===== src/rtl/imem_loader_pkg.sv =====
// Shared types for the boot-time instruction loader.
// Optional checksum stage is enabled with IMEM_LOADER_CHECKSUM_EN.
package imem_loader_pkg;

    typedef enum logic [2:0] {
        HDR,
        LOAD,
        CSUM,
        DONE,
        ERROR
    } state_t;

    localparam int HDR_BYTES = 4;

endpackage


===== src/rtl/byte_word_assembler.sv =====
// Packs four little-endian bytes into a 32-bit word.
// word/word_valid are combinational on the cycle the 4th byte is taken.
module byte_word_assembler
    import imem_loader_pkg::*;
(
    input  logic        clock,
    input  logic        reset,
    input  logic        clear,
    input  logic [7:0]  data,
    input  logic        valid,
    output logic [31:0] word,
    output logic        word_valid
);

    localparam logic [1:0] LAST = 2'(HDR_BYTES - 1);

    logic [1:0]  cnt;
    logic [23:0] shreg;

    assign word       = {data, shreg};
    assign word_valid = valid && (cnt == LAST);

    always_ff @(posedge clock or negedge reset) begin
        if (!reset) begin
            cnt   <= '0;
            shreg <= '0;
        end else if (clear) begin
            cnt   <= '0;
            shreg <= '0;
        end else if (valid) begin
            shreg <= {data, shreg[23:8]};
            cnt   <= cnt + 2'd1;
        end
    end

endmodule


===== src/rtl/imem_loader.sv =====
// Loads a length-prefixed LE image into instruction memory, then releases
// the CPU. Define IMEM_LOADER_CHECKSUM_EN to require a trailing checksum.
module imem_loader
    import imem_loader_pkg::*;
#(
    parameter int WIDTH      = 32,
    parameter int IMEM_DEPTH = 512
) (
    input  logic             clock,
    input  logic             reset,
    input  logic [7:0]       rx_data,
    input  logic             rx_valid,
    output logic             rx_ready,
    input  logic             reload,
    output logic             mem_en,
    output logic [WIDTH-1:0] mem_addr,
    output logic [WIDTH-1:0] mem_data,
    output logic             cpu_reset,
    output logic             done,
    output logic             error
);

    state_t state, state_n;

    logic [31:0]      count, count_n;
    logic [WIDTH-1:0] idx, idx_n;
    logic [31:0]      word;
    logic             word_valid;
    logic             take;
    logic             clear;
    logic             wr;

`ifdef IMEM_LOADER_CHECKSUM_EN
    logic [31:0] sum, sum_n;
`endif

    assign take  = rx_valid && rx_ready;
    assign clear = reload && (state == DONE || state == ERROR);

    byte_word_assembler u_asm (
        .clock      (clock),
        .reset      (reset),
        .clear      (clear),
        .data       (rx_data),
        .valid      (take),
        .word       (word),
        .word_valid (word_valid)
    );

    always_comb begin
        state_n = state;
        count_n = count;
        idx_n   = idx;
        wr      = 1'b0;
`ifdef IMEM_LOADER_CHECKSUM_EN
        sum_n   = sum;
`endif
        unique case (state)
            HDR: begin
                if (word_valid) begin
                    count_n = word;
                    idx_n   = '0;
`ifdef IMEM_LOADER_CHECKSUM_EN
                    sum_n   = '0;
                    if (word == 32'd0)
                        state_n = CSUM;
`else
                    if (word == 32'd0)
                        state_n = DONE;
`endif
                    else if (word > 32'(IMEM_DEPTH))
                        state_n = ERROR;
                    else
                        state_n = LOAD;
                end
            end
            LOAD: begin
                if (word_valid) begin
                    wr    = 1'b1;
                    idx_n = idx + 1'b1;
`ifdef IMEM_LOADER_CHECKSUM_EN
                    sum_n = sum + word;
                    if (idx == WIDTH'(count - 32'd1))
                        state_n = CSUM;
`else
                    if (idx == WIDTH'(count - 32'd1))
                        state_n = DONE;
`endif
                end
            end
`ifdef IMEM_LOADER_CHECKSUM_EN
            CSUM: begin
                if (word_valid)
                    state_n = (word == sum) ? DONE : ERROR;
            end
`endif
            DONE, ERROR: begin
                if (reload) begin
                    state_n = HDR;
                    count_n = '0;
                    idx_n   = '0;
                end
            end
            default: state_n = HDR;
        endcase
    end

    always_ff @(posedge clock or negedge reset) begin
        if (!reset) begin
            state     <= HDR;
            count     <= '0;
            idx       <= '0;
            rx_ready  <= 1'b1;
            mem_en    <= 1'b0;
            mem_addr  <= '0;
            mem_data  <= '0;
            cpu_reset <= 1'b1;
            done      <= 1'b0;
            error     <= 1'b0;
        end else begin
            state    <= state_n;
            count    <= count_n;
            idx      <= idx_n;
            rx_ready <= (state_n == HDR) || (state_n == LOAD) ||
                        (state_n == CSUM);
            mem_en   <= wr;
            if (wr) begin
                mem_addr <= idx;
                mem_data <= WIDTH'(word);
            end
            // Release lags DONE entry so the last write lands first
            cpu_reset <= !(state == DONE && state_n == DONE);
            done      <= (state_n == DONE);
            error     <= (state_n == ERROR);
        end
    end

`ifdef IMEM_LOADER_CHECKSUM_EN
    always_ff @(posedge clock or negedge reset) begin
        if (!reset)
            sum <= '0;
        else if (clear)
            sum <= '0;
        else
            sum <= sum_n;
    end
`endif

endmodule

===== config.mk =====
export PLATFORM = ihp-sg13g2
export DESIGN_NAME = imem_loader
export DESIGN_NICKNAME = d
export VERILOG_FILES = /design/src/rtl/imem_loader_pkg.sv /design/src/rtl/byte_word_assembler.sv /design/src/rtl/imem_loader.sv
export SDC_FILE = /design/constraint.sdc
export NUM_CORES = 1
export LEC_CHECK = 0
export BUFFER_PORTS_ARGS = -buffer_cell sg13g2_buf_1
export CAP_MARGIN = 5
export CORE_UTILIZATION = 35
export CTS_CLUSTER_DIAMETER = 200
export DETAILED_ROUTE_END_ITERATION = 16
export HOLD_SLACK_MARGIN = 0.1
export PLACE_DENSITY_LB_ADDON = 0.1
export SLEW_MARGIN = 10
export SYNTH_ARGS = -nofsm -noshare
export SYNTH_HDL_FRONTEND = slang
export SYNTH_SLANG_ARGS = --single-unit

===== constraint.sdc =====
create_clock -name clock -period 5.24 [get_ports clock]
set_input_delay 0.524 -clock clock [delete_from_list [all_inputs] [get_ports clock]]
set_output_delay 0.524 -clock clock [all_outputs]
set_load 0.005 [all_outputs]

==> out/results.ini <==
[outcome]
status=finished, violations left
violations=fanout limit

[yosys]
yosysMostFrequentCell=dfrbpq_1
synth_cells=772
synthTopCellsByArea=dfrbpq_1 (56%), mux2_1 (7.5%), nand2_1 (4.1%)
avgSynthCellArea_um2=18.21
yosys_most_used_dff=dfrbpq_1
synth_top_cells_by_count=dfrbpq_1 (160), nand2_1 (79), nand3_1 (60), mux2_1 (58), nor2_1 (56)
yosysSeqAreaShare_pct=55.76
syn_nets=784
ys_warn_count=1
synth_top_area_share_pct=55.76
yosysTopAreaCell=dfrbpq_1
synthDistinctLibCells=34
synth-seq-cells=160
synth.cell_area_mm2=0.01406

[min_path]
min_delay_path_depth=2
hold_class=reg -> reg

[global_route]
grt.metal4_usage_pct=0
use_metal2_pct=15.58
grt_usage_pct=6.800
antenna_found_initial=0
grt_pass1_wl_mm=43.58
grt_util_metal3_pct=11.92
busiest_layer=Metal2
grt_max_degree=17
grt_pass1_vias=6327
overflow=0

[place]
hpwlAfterDp_mm=21.46
io_buffers=80
gp_congestion=0.4975
detailed_place.area_mm2=0.01471

[cts]
cts_resized=0
clock_latency_ns=0.37
cts_buffer_depth=3
cts.sinks=160
tritoncts=done
postCtsSetupRepairBufs=0
clk_pin_slew_ns=0.02
cts_buffers=49
ctsHoldBuffers=0
htreeDepth=5
root_buffer=buf_8

[setup_path]
rrSetupSlack_ns=2.95
cp.arrival_ns=2.54
reg2regPathDepth=8
path_max_fanout=8
crit_type=reg -> reg
critical_path.startpoint_type=register
worstPathRequired_ns=5.49
endpoint_kind=register

[floorplan]
core_area_mm2=0.03925
rows=52
fp.dieArea_mm2=0.05541
start_util_pct=35.81
ioPinCount=81
dieWidth_um=235.4
taps=0
die_h_um=235.4

[routing]
ant_nets=0
vias=5855
dr.pass1.iters=4
routedWlPerCell_um=30.21
via_per_inst=6.371
wl_mm=27.76
drc=0
drt-initial-drc-count=242

[finish]
final_area_mm2=0.01621
finalNetCount=933
drive_above_1_share_pct=6.202
diodes=0
syn2layout_area_growth_pct=15.34

[sta]
rsz0062_at_grt=no
post-route-period-util_pct=43.65
worstMarginPinSlew_ns=0.4608
finClkSkew_ns=0.006470
hold_viol=0
slew_viol_final=0
slew_headroom_pct=81.62
clock.fmax_mhz=437.2
setup_viol=0
tns_ns=0
drv_fanout=1
layout_min_cycle_time_ns=2.287

[job]
cap_violations=0

[pwr]
power.density_mw_per_mm2=256.8
power_leakage_nw=1529
peakVddDrop_mv=4.165

-- routing by layer --
metal,up-vias,wire (µm)
Metal5,-,0
Metal4,0,353
Metal2,2735,13810
Metal3,51,13600
Metal1,3069,-
-- cells in the final DEF, fill, tap and decap left out --
cell type	count
dfrbpq_1	160
buf_1	150
nand2_1	79
nand3_1	60
mux2_1	58
nor2_1	56
o21ai_1	55
inv_1	47
a21oi_1	34
buf_8	33
xnor2_1	32
xor2_1	24
nand4_1	21
nor3_1	21
buf_16	16
nor4_1	14
and3_1	8
and2_1	7
or2_1	7
or4_1	5
a22oi_1	5
nor4_2	4
and4_1	4
nand3b_1	3
nand2b_1	3
a21o_1	3
nor2b_2	2
or3_1	2
a221oi_1	2
nor2b_1	1
mux4_1	1
or2_2	1
a21oi_2	1
-- worst paths after layout --
path,start,endpoint
max in group asynchronous,reset,idx[7]
setup / recovery,count[1],rx_ready
min in group asynchronous,reset,mem_data[21]
setup reg to reg,count[1],rx_ready
hold reg to reg,mem_addr[2],mem_addr[2]
hold / removal,mem_addr[2],mem_addr[2]
-- registers in the layout, indices dropped and copies added (netlist names), 2 cells and up --
name and flops:
count 32, mem_addr 32, idx 32, u_asm.shreg 24, mem_data 32, u_asm.cnt 2
state 2
-- cell type report --
type	instances	area, µm²
repair buffers	150	1089
inverters	47	255.8
clock buffers	49	1504
flip-flops and latches	160	7838
multi-input cells	513	5525
fillers	2392	23040
-- power breakdown --
| group | internal (mW) | total, mW | switching, mW |
|---|---|---|---|
| clock network | 0.904 | 1.31 | 0.400 |
| logic | 0.312 | 0.780 | 0.468 |
| registers | 1.92 | 2.08 | 0.157 |
| total | 3.14 | 4.16 | 1.03 |
-- cell families after synthesis --
logic type	synth area share, %
AOI/OAI and AO/OA	6.711
muxes	7.758
and+or+nand+nor	19.05
xor gates and xnor gates	5.783
DFF	55.76
buffers and inverters	4.931
-- critical path: stages, from the launching register on --
cell      delay, ns
dfrbpq_1       0.21
nor4_2         0.38
nand4_1        0.49
nor4_1         0.35
o21ai_1        0.10
a22oi_1        0.16
nand2b_1       0.15
or4_1          0.24
a21oi_2        0.08
-- per-stage QoR --
step	worst slack [ns]	total power, mW	util [%]	hold WS [ns]	std cells
after floorplan	3.267	2.617	-	0.2702	772
after global placement	2.805	2.850	37.47	0.2737	870
after detailed placement	2.709	2.869	37.47	0.2761	870
after CTS	2.932	4.184	41.30	0.2833	919
after global routing	2.725	4.352	41.30	0.3045	919
final	2.953	4.162	41.30	0.2810	919
Note: power is estimated with default switching activity, not from simulation.
